===== src/rtl/scpu_out_capture.sv =====
// rtl/scpu_out_capture.sv - captures changes on the SCPU output bus into a FWFT FIFO
module scpu_out_capture #(
  parameter int DATA_W = 8,
  parameter int DEPTH  = 8,
  parameter int CNT_W  = 16
) (
  input  logic                     clk,
  input  logic                     rst,
  input  logic [DATA_W-1:0]        cpu_out,
  input  logic                     cap_en,
  output logic [DATA_W-1:0]        out_data,
  output logic                     out_valid,
  input  logic                     out_ready,
  output logic [$clog2(DEPTH):0]   fifo_count,
  output logic                     overflow,
  input  logic                     clr_ovf,
  output logic [CNT_W-1:0]         chg_count
);

  localparam int AW = $clog2(DEPTH);

  logic [DATA_W-1:0] mem [DEPTH];
  logic [AW-1:0]     wr_ptr;
  logic [AW-1:0]     rd_ptr;
  logic [AW:0]       count_q;
  logic [DATA_W-1:0] prev;
  logic              prev_valid;
  logic              ovf_q;
  logic [CNT_W-1:0]  chg_q;

  logic det;
  logic pop;
  logic push;
  logic full;

  // Change detection and FIFO handshake decode; a pop frees a slot for a same-cycle push
  always_comb begin
    full = (count_q == (AW+1)'(DEPTH));
    det  = cap_en & (~prev_valid | (cpu_out != prev));
    pop  = (count_q != '0) & out_ready;
    push = det & (~full | pop);
  end

  assign out_data   = mem[rd_ptr];
  assign out_valid  = (count_q != '0);
  assign fifo_count = count_q;
  assign overflow   = ovf_q;
  assign chg_count  = chg_q;

  // FIFO storage; contents need no reset because the pointers define validity
  always_ff @(posedge clk) begin
    if (rst && push) begin
      mem[wr_ptr] <= cpu_out;
    end
  end

  // Pointers, occupancy, change tracking, counters and sticky overflow
  always_ff @(posedge clk) begin
    if (!rst) begin
      wr_ptr     <= '0;
      rd_ptr     <= '0;
      count_q    <= '0;
      prev       <= '0;
      prev_valid <= 1'b0;
      ovf_q      <= 1'b0;
      chg_q      <= '0;
    end else begin
      if (push) begin
        wr_ptr <= wr_ptr + AW'(1);
      end
      if (pop) begin
        rd_ptr <= rd_ptr + AW'(1);
      end
      case ({push, pop})
        2'b10:   count_q <= count_q + (AW+1)'(1);
        2'b01:   count_q <= count_q - (AW+1)'(1);
        default: count_q <= count_q;
      endcase
      // prev follows every detected change, even a dropped one, so it is not re-detected
      if (det) begin
        prev       <= cpu_out;
        prev_valid <= 1'b1;
        if (chg_q != '1) begin
          chg_q <= chg_q + CNT_W'(1);
        end
      end
      // a drop in the same cycle as a clear leaves the flag set
      if (det & full & ~pop) begin
        ovf_q <= 1'b1;
      end else if (clr_ovf) begin
        ovf_q <= 1'b0;
      end
    end
  end

endmodule


===== config.mk =====
export PLATFORM = ihp-sg13g2
export DESIGN_NAME = scpu_out_capture
export DESIGN_NICKNAME = d
export VERILOG_FILES = /design/src/rtl/scpu_out_capture.sv
export SDC_FILE = /design/constraint.sdc
export NUM_CORES = 1
export LEC_CHECK = 0
export BUFFER_PORTS_ARGS = -buffer_cell sg13g2_buf_2
export CAP_MARGIN = 20
export CORE_ASPECT_RATIO = 1.1
export CORE_MARGIN = 30
export CORE_UTILIZATION = 50
export CTS_CLUSTER_SIZE = 5
export DETAILED_ROUTE_END_ITERATION = 8
export PLACE_DENSITY_LB_ADDON = 0.25
export SKIP_CTS_REPAIR_TIMING = 1
export SLEW_MARGIN = 15
export SYNTH_ARGS = -nofsm -noshare
export SYNTH_HDL_FRONTEND = slang
export SYNTH_SLANG_ARGS = --single-unit

===== constraint.sdc =====
create_clock -name clk -period 2.4 [get_ports clk]
set_input_delay 0.48 -clock clk [delete_from_list [all_inputs] [get_ports clk]]
set_output_delay 0.48 -clock clk [all_outputs]
set_load 0.01 [all_outputs]

# == Word-level counts from Yosys, hierarchy flattened ==
# Memory sizes are Yosys's and may differ from the RTL's. A register that Yosys moved wholly into a read port is not among the register bits.
# Index checks and enable logic that the tools add are counted.
# Widths: inputs -> output; s select.
# op_classes
add_sub_neg,5
n_eq_ne,5
mux,7
bitwise,10
reduce_logical,5
# ops
cell,count
$add 16x1->16 const B,1
$ne 16x16->1 const B,1
$ne 8x8->1,1
$pmux 4 s2,1
$add 3x1->3 const B,2
$mux 3,2
$and 1x1->1,5
$add 4x1->4 const B,1
$eq 4x4->1 const B,1
$mux 1,4
$reduce_bool 2->1,2
$reduce_bool 4->1,1
$sub 4x1->4 const B,1
$not 1->1,3
$eq 2x1->1 const B,1
$eq 2x2->1 const B,1
$or 1x1->1,2
$reduce_and 2->1,1
$logic_and 1x1->1,1
# word_totals
ff_bits,36
ram_bits,64
input_bits,13
output_inout_bits,30
wordCells,40
n_memories,1
# memory_table
memory,depth,word_bits,read_ports,rd_clocked_by_memory_dff,write_ports,line_no,source
mem,8,8,1,1,1,22,logic [DATA_W-1:0] mem [DEPTH];

# == Depth between registers and ports, before layout ==
# Gate-level depths: netlist of the first run.
# depth
word_depth,7
depth_mapped,8
ltp_nobuf,5

# == Worst setup path before layout of the first run ==
# OpenSTA, ideal clock, no wires.
# synth_timing
path_type,input -> register
from,input cpu_out[4]
to,memory mem[5][1]
setup_ps,123
t_arrival_ps,1506
t_required_ps,2277
slack_ps,771
stages,7
path_buffers,2
path_cell_list,buf_8 xnor2_1 nand4_1 nor3_2 or4_2 buf_8 mux2_2
# synth_via
elab_chain_cells,7
# synth_rtl
element,line_no,source
start: declaration,9,"input logic [DATA_W-1:0] cpu_out,"
$ne 8x8->1,39,det = cap_en & (~prev_valid | (cpu_out != prev));
$or 1x1->1,39,
$and 1x1->1,39,
$and 1x1->1,41,push = det & (~full | pop);
$logic_and 1x1->1,52,if (rst && push) begin
$mux 1,52,
$mux 1 (implied by the code),53,mem[wr_ptr] <= cpu_out;
end: declaration,22,
# No other way between the ends.

==> results of run 1 <==
## worst max-delay path, stage by stage, from the launching register on
cell      delay (ns)
dfrbpq_1        0.46
buf_2           0.25
mux4_1          0.25
mux2_1          0.12
buf_2           0.09
## sequential cells by signal, summed over array words and instances, names as in the netlist, named ones only
register / cells
fifo_count: 4
prev: 8
rd_ptr: 3
chg_count: 16
wr_ptr: 3
mem: 64
prev_valid: 1
overflow: 1
## power groups by stage
stage	sequential [W]	combinational (W)	clock (W)
after floorplan	0.00261	0.000304	0
after global placement	0.00263	0.000382	0
after detailed placement	0.00264	0.000390	0
after CTS	0.00262	0.000394	0.00153
after global routing	0.00263	0.000427	0.00160
final	0.00262	0.000388	0.00151
## cells in the mapped netlist
master	number	area, um2
or4_2	5	81.6
nand2b_1	11	99.8
o21ai_1	6	54.4
nand3b_1	2	25.4
or4_1	4	58.1
mux2_1	70	1270
inv_1	8	43.5
or3_1	1	12.7
and3_1	1	12.7
buf_1	22	160
nand4_1	13	142
a221oi_1	2	29.0
buf_8	10	236
nor2b_1	3	27.2
nor2_1	34	247
or3_2	1	14.5
xnor2_1	9	131
dfrbpq_1	103	5050
or2_1	3	27.2
buf_2	7	63.5
mux2_2	18	359
a22oi_1	1	10.8
nor4_1	12	131
mux4_1	16	610
nor3_2	1	16.3
nor3_1	9	81.6
a21oi_1	13	118
tiehi	1	7.26
nand2_1	26	189
buf_4	4	58.1
and4_1	3	43.5
xor2_1	2	29.0
nand3_1	10	90.7
and2_1	20	181
## worst max path at each step
stage / slack, ns / cells past startpoint / end
2_1_floorplan: 0.77 / 7 / mem[5][1]
3_3_place_gp: 0.26 / 6 / mem[7][4]
3_5_place_dp: 0.18 / 6 / mem[7][4]
4_1_cts: 0.42 / 4 / out_data[1]
5_1_grt: 0.37 / 4 / out_data[1]
6_report: 0.45 / 4 / out_data[0]
## per-layer routing
layer | track usage (%) | vias up | wire length (um)
Metal1 | - | 1917 | -
Metal2 | 15.8 | 1644 | 9670
Metal3 | 8.68 | 58 | 6740
Metal4 | 0.0559 | 0 | 473
Metal5 | 0 | - | 0
## stage by stage
| step | hold WS (ns) | worst slack, ns | instances | power, W |
|---|---|---|---|---|
| floorplan | 0.286 | 0.771 | 553 | 0.00291 |
| global placement | 0.296 | 0.265 | 591 | 0.00302 |
| detailed placement | 0.300 | 0.183 | 591 | 0.00303 |
| CTS | 0.308 | 0.422 | 617 | 0.00454 |
| global route | 0.325 | 0.373 | 617 | 0.00466 |
| finish | 0.306 | 0.445 | 617 | 0.00451 |
## cells by family (layout without fill, tap and decap cells)
kind of cell	Yosys count	count (layout)	synth area share, %
flip-flops	103	103	52.0
AO/OA/AOI/OAI	22	22	2.19
XOR/XNOR	11	11	1.65
AND/OR/NAND/NOR	159	159	15.3
multiplexers	104	104	23.1
other	1	103	0.0748
buffers and inverters	51	115	5.78
## area by class of cell
class                   count  area, um2  share of cell area, %
flip-flops and latches    103       5050                   44.2
multi-input cells         296       4090                   35.9
clock buffers              17        749                   6.57
tie cells                 103        748                   6.55
repair buffers             81        684                   5.99
clock inverters             9       49.0                  0.429
inverters                   8       43.5                  0.382
==> results.cfg, run 1 <==
[run_status]
outcome = complete, but fails checks
failed_checks = max-fanout violations

[power_and_ir_drop]
p_sw_w = 0.000734
clockPowerShare_pct = 33.4
p_leak_nw = 546
ir_worst_vdd_mv = 6.97
combPwrFrac_pct = 8.6
p_per_area_nw_per_um2 = 396
swShare_pct = 16.3
p_int_w = 0.00378
pwr-share-seq_pct = 58.0

[cells_and_area]
area_growth_pct = 17.6
antenna_cells = 0
final_util_pct = 60.0
finalNetCount = 623
finish.instance_area_um2 = 11400
drive_above_1_share_pct = 14.1
final_cell_mix = dfrbpq_1, tiehi, mux2_1, buf_2, buf_1
fillers = 965

[route]
vias_per_cell = 5.87
dr.pass1.iters = 4
drt_first_iter_violations = 228
drc = 0
antenna_left = 0
wirelength_um = 16900
vias = 3619
wl_per_cell_um = 27.4

[sta]
drv_slew = 0
fin_worst_skew_ns = 0.00468
hold_viol = 0
finalCriticalPeriod_ns = 1.95
rsz0062_at_grt = no
post-route-period-util_pct = 81.4
maxSlewHeadroom_pct = 59.6
tightestPinTransition_ns = 1.01
setup_viol = 0
finalSetupTns_ns = 0
drv_fanout = 1
fmaxAchievable_mhz = 512

[cts]
clock_sinks = 103
cts_tree = done
htree_num_levels = 4
clk_latency_ns = 0.29
ctsRootBufferMaster = buf_8
clkTransAtPathRegs_ns = 0.03
clock_path_buffers = 2
cts-buffers-inserted = 17

[global_route]
antenna_found_initial = 0
gr-usage-all-layers_pct = 5.95
grt_start_max_net_pins = 17
grt_pass1_vias = 3856
grt_first_pass_wirelength_um = 26500
overflow = 0

[setup_path]
start_kind = register
r2r_end = mem[7][4]
crit_arrival_ns = 1.47
reg2reg_slack_ns = 0.61
reg2reg_depth = 5
critPathRequiredTime_ns = 1.92
path_max_fanout = 8
crit_type = reg2out
rr_startpoint = prev[0]
cp-end-kind = output pin

[min_path]
hold_path_end = prev[0]
min_from = prev[0]
whs_path_depth = 2
hp-class = reg2reg

[floorplan]
nWellTaps = 0
core-area_um2 = 19000
start_util_pct = 51.0
fp.dieW_um = 193
die_area_um2 = 39700
fp.dieH_um = 206
rows = 38
boundaryPins = 43

[yosys]
ys_ff_latch = 103
yosysWarningCount = 1
syn_inst = 451
ys_types = 34
netlist_area_um2 = 9710
ys_seq_area_share_pct = 52.0
synth.avg_cell_area_um2 = 21.5

[run]
drv_cap = 0

[placed_design]
place_congestion = 0.498
hpwl_um = 12800
port_buffers = 42
place_area_um2 = 10600
Note: power is estimated with default switching activity, not from simulation.
==> run 2: changes to the inputs <==
- clock period: 2.4 -> 1.6 ns (I/O delays scaled with it)
==> results.cfg, run 2 (synthesis results as in run 1) <==
[run_status]
outcome = complete, but fails checks
failed_checks = max-fanout violations

[sta]
drv_slew = 0
whs_ns = 0.221
maxSlewHeadroom_pct = 87.9
finalSetupTns_ns = 0
setup_viol = 0
hold_viol = 0
tightestPinTransition_ns = 0.304
finalCriticalPeriod_ns = 1.50
fin_worst_skew_ns = 0.00681
post-route-period-util_pct = 94.0
rsz0062_at_grt = no
fmaxAchievable_mhz = 665
fin_ws_ns = 0.0954
drv_fanout = 1

[floorplan]
boundaryPins = 43
start_util_pct = 51.0
die_area_um2 = 39700
nWellTaps = 0
core-area_um2 = 19000
fp.dieW_um = 193
rows = 38
fp.dieH_um = 206

[global_route]
antenna_found_initial = 0
gr-usage-all-layers_pct = 5.88
overflow = 0
grt_start_max_net_pins = 17
grt_pass1_vias = 3825
grt_first_pass_wirelength_um = 26200

[cells_and_area]
final_cell_mix = tiehi, dfrbpq_1, mux2_1, buf_2, buf_1
finish.instance_area_um2 = 11600
largest_register = mem
final_common_cell = tiehi
antenna_cells = 0
drive_above_1_share_pct = 15.7
finalNetCount = 637
area_growth_pct = 19.5
largest_register_ffs = 64

[power_and_ir_drop]
p_per_area_nw_per_um2 = 585
p_int_w = 0.00568
combPwrFrac_pct = 8.7
p_sw_w = 0.00110
p_leak_nw = 538
power.total_w = 0.00678
swShare_pct = 16.3
clockPowerShare_pct = 33.4
ir_worst_vdd_mv = 5.03
pwr-share-seq_pct = 57.9

[run]
drv_cap = 0

[cts]
clkTransAtPathRegs_ns = 0.03
cts-buffers-inserted = 17
clk_latency_ns = 0.30
htree_num_levels = 4
cts_tree = done
clock_sinks = 103
ctsRootBufferMaster = buf_8
clock_path_buffers = 2

[setup_path]
slowest_stage = dfrbpq_2
critPathRequiredTime_ns = 1.28
start_kind = register
crit_chain = buf_2 -> mux4_1 -> mux2_1 -> buf_2
cpPeakStageDelay_ns = 0.25
crit_top_cell = buf_2
crit_type = reg2out
crit_arrival_ns = 1.18
path_max_fanout = 5
cp-end-kind = output pin

[route]
drc = 0
wirelength_um = 17000
dr.pass1.iters = 4
antenna_left = 0
drt_first_iter_violations = 167
vias_per_cell = 5.86
vias = 3698
wl_per_cell_um = 26.9

[placed_design]
hpwl_um = 12900
place_congestion = 0.500
place_area_um2 = 10800
port_buffers = 42
dp_slack_ns = 0.0737

[min_path]
hp-class = in2reg
-- run 2: cell count changes in the layout (fill, tap and decap cells not counted) --
cell | before | now
dfrbpq_2 | 0 | 2
buf_8 | 2 | 5
dfrbpq_1 | 103 | 101
buf_1 | 36 | 40
buf_4 | 0 | 4
buf_2 | 44 | 47
-- run 2: final timing paths --
check / startpoint / to / slack [ns] / cells after the start
setup / recovery: register / out_data[1] / 0.1 / 4
hold / removal: cpu_out[2] / prev[2] / 0.22 / 3
setup reg to reg: chg_count[0] / chg_count[6] / 0.16 / 6
hold reg to reg: overflow / overflow / 0.30 / 2
-- run 2: cell type report --
cell class	count	area, um2
Fill cell	952	7430
Sequential cell	103	5050
Multi-Input combinational cell	296	4090
Timing Repair Buffer	95	869
Clock buffer	17	749
Tie cell	103	748
Clock inverter	9	49.0
Inverter	8	43.5
-- run 2: per-layer routing --
metal | vias to the layer above | wire length [um] | track usage, %
Metal5 | - | 0 | 0
Metal4 | 0 | 357 | 0
Metal3 | 85 | 6790 | 8.32
Metal2 | 1665 | 9830 | 16.0
Metal1 | 1948 | - | -
-- run 2: metrics by stage --
step | util (%) | instances
after floorplan | - | 553
after global placement | 56.7 | 605
after detailed placement | 56.7 | 605
after CTS | 60.9 | 631
after global routing | 61.0 | 631
final | 61.0 | 631
-- run 2: worst max-delay path, delay by kind of cell, from the launching register on --
kind     cells  cell delay, ns
mux          2            0.37
buf+inv      2            0.26
flops        1            0.25
-- run 2: power groups by stage --
stage,Clock (W),Sequential (W),Combinational (W)
global placement,0,0.00395,0.000580
global route,0.00238,0.00395,0.000650
floorplan,0,0.00391,0.000456
finish,0.00226,0.00393,0.000588
detailed placement,0,0.00396,0.000589
CTS,0.00231,0.00393,0.000594
==> run 3: changes to the inputs <==
- clock period: 1.6 -> 1.2 ns (I/O delays scaled with it)
==> results.cfg, run 3 (synthesis results as in run 1) <==
[floorplan]
fp.dieW_um = 193
boundaryPins = 43
core-area_um2 = 19000
rows = 38
nWellTaps = 0
start_util_pct = 51.0
fp.dieH_um = 206
die_area_um2 = 39700

[global_route]
antenna_found_initial = 0
grt_first_pass_wirelength_um = 27300
overflow = 0
grt_start_max_net_pins = 17
grt_pass1_vias = 4112
gr-usage-all-layers_pct = 6.14

[sta]
whs_ns = 0.125
setup_viol = 88
drv_fanout = 1
fin_worst_skew_ns = 0.0211
post-route-period-util_pct = 113
fin_ws_ns = -0.162
finalSetupTns_ns = -5.25
tightestPinTransition_ns = 0.230
maxSlewHeadroom_pct = 90.8
hold_viol = 0
finalCriticalPeriod_ns = 1.36
fmaxAchievable_mhz = 734
drv_slew = 0
rsz0062_at_grt = yes

[setup_path]
path_max_fanout = 4
crit_type = reg2out
critPathRequiredTime_ns = 0.96
cp-end-kind = output pin
crit_chain = buf_4 -> mux4_1 -> mux2_1 -> buf_2
path_buf_inv = 2
rr_startpoint = prev[0]
path_depth = 4
start_kind = register
cpLargestDelayFamily = multiplexers
slowest_stage = mux4_1
r2r_end = mem[1][4]
crit_arrival_ns = 1.12
reg2reg_depth = 7
reg2reg_slack_ns = -0.10
crit_end = out_data[1]
cpPeakStageDelay_ns = 0.24

[cells_and_area]
largest_register = mem
drive_above_1_share_pct = 20.3
final_cell_mix = tiehi, dfrbpq_1, buf_1, mux2_1, buf_2
area_growth_pct = 29.4
antenna_cells = 0
largest_register_ffs = 64
final_common_cell = tiehi
finalNetCount = 693

[run]
drv_cap = 0

[cts]
clock_path_buffers = 2
htree_num_levels = 4
clk_latency_ns = 0.31
cts-buffers-inserted = 17
ctsRootBufferMaster = buf_8
cts_tree = done
clkTransAtPathRegs_ns = 0.03
clock_sinks = 103

[power_and_ir_drop]
ir_worst_vdd_mv = 11.8
swShare_pct = 16.6
p_int_w = 0.00770
p_leak_nw = 496
combPwrFrac_pct = 9.7
p_per_area_nw_per_um2 = 736
pwr-share-seq_pct = 56.7
clockPowerShare_pct = 33.7
p_sw_w = 0.00154

[route]
drc = 0
wl_per_cell_um = 25.5
vias = 3881
antenna_left = 0
dr.pass1.iters = 6
vias_per_cell = 5.60
wirelength_um = 17700
drt_first_iter_violations = 164

[placed_design]
place_congestion = 0.497
hpwl_um = 13300
port_buffers = 42

[min_path]
hp-class = in2reg
whs_path_depth = 3

[run_status]
failed_checks = max-fanout violations, negative setup slack
outcome = complete, but fails checks
==> run 3: changes by cell type in the layout (fill, tap and decap cells not counted), moves of 4 or more <==
cell | before | now
buf_1 | 40 | 81
buf_8 | 5 | 17
nor4_1 | 12 | 3
nor4_2 | 0 | 9
dfrbpq_1 | 101 | 94
dfrbpq_2 | 2 | 9
buf_16 | 16 | 20
==> run 3: worst min path at each step <==
stage	end	startpoint
after floorplan	prev[1]	prev[1]
after global placement	prev[1]	prev[1]
after detailed placement	prev[1]	prev[1]
after CTS	overflow	clr_ovf
after global routing	overflow	clr_ovf
final	overflow	clr_ovf
==> run 3: layout make-up <==
cell class                      count  area [um2]
Fill cell                         893        6470
Clock inverter                      9        49.0
Multi-Input combinational cell    296        4210
Tie cell                          103         748
Inverter                            8        45.4
Timing Repair Buffer              151        1650
Sequential cell                   103        5060
Clock buffer                       23         793
==> run 3: per-layer routing <==
layer / GRT usage [%] / up-vias / wire length, um
Metal1: - / 2063 / -
Metal2: 15.7 / 1775 / 10000
Metal3: 9.49 / 43 / 7350
Metal4: 0 / 0 / 282
Metal5: 0 / - / 0
==> run 3: power groups by stage <==
| stage | registers, W | clock network [W] | logic, W |
|---|---|---|---|
| final | 0.00524 | 0.00311 | 0.000893 |
| after global routing | 0.00526 | 0.00330 | 0.000983 |
| after CTS | 0.00523 | 0.00316 | 0.000873 |
| after detailed placement | 0.00528 | 0 | 0.000867 |
| after global placement | 0.00526 | 0 | 0.000846 |
| after floorplan | 0.00522 | 0 | 0.000619 |
==> run 3: metrics by stage <==
step                setup slack [ns]  power (W)  instance area, um2  utilization [%]  std cells
finish                        -0.162    0.00924               12600             66.0        693
global route                  -0.264    0.00954               12600             66.0        693
CTS                           -0.270    0.00927               12200             63.9        685
detailed placement            -0.242    0.00614               11300             59.5        653
global placement              -0.184    0.00611               11300             59.5        653
floorplan                     -0.150    0.00584               10600                -        553
==> run 3: worst register-to-register path, stage by stage, from the launching register on <==
cell      delay (ns)
dfrbpq_1        0.19
xnor2_1         0.11
nand4_1         0.20
nor3_2          0.15
buf_8           0.12
or4_2           0.14
buf_8           0.11
mux2_1          0.16
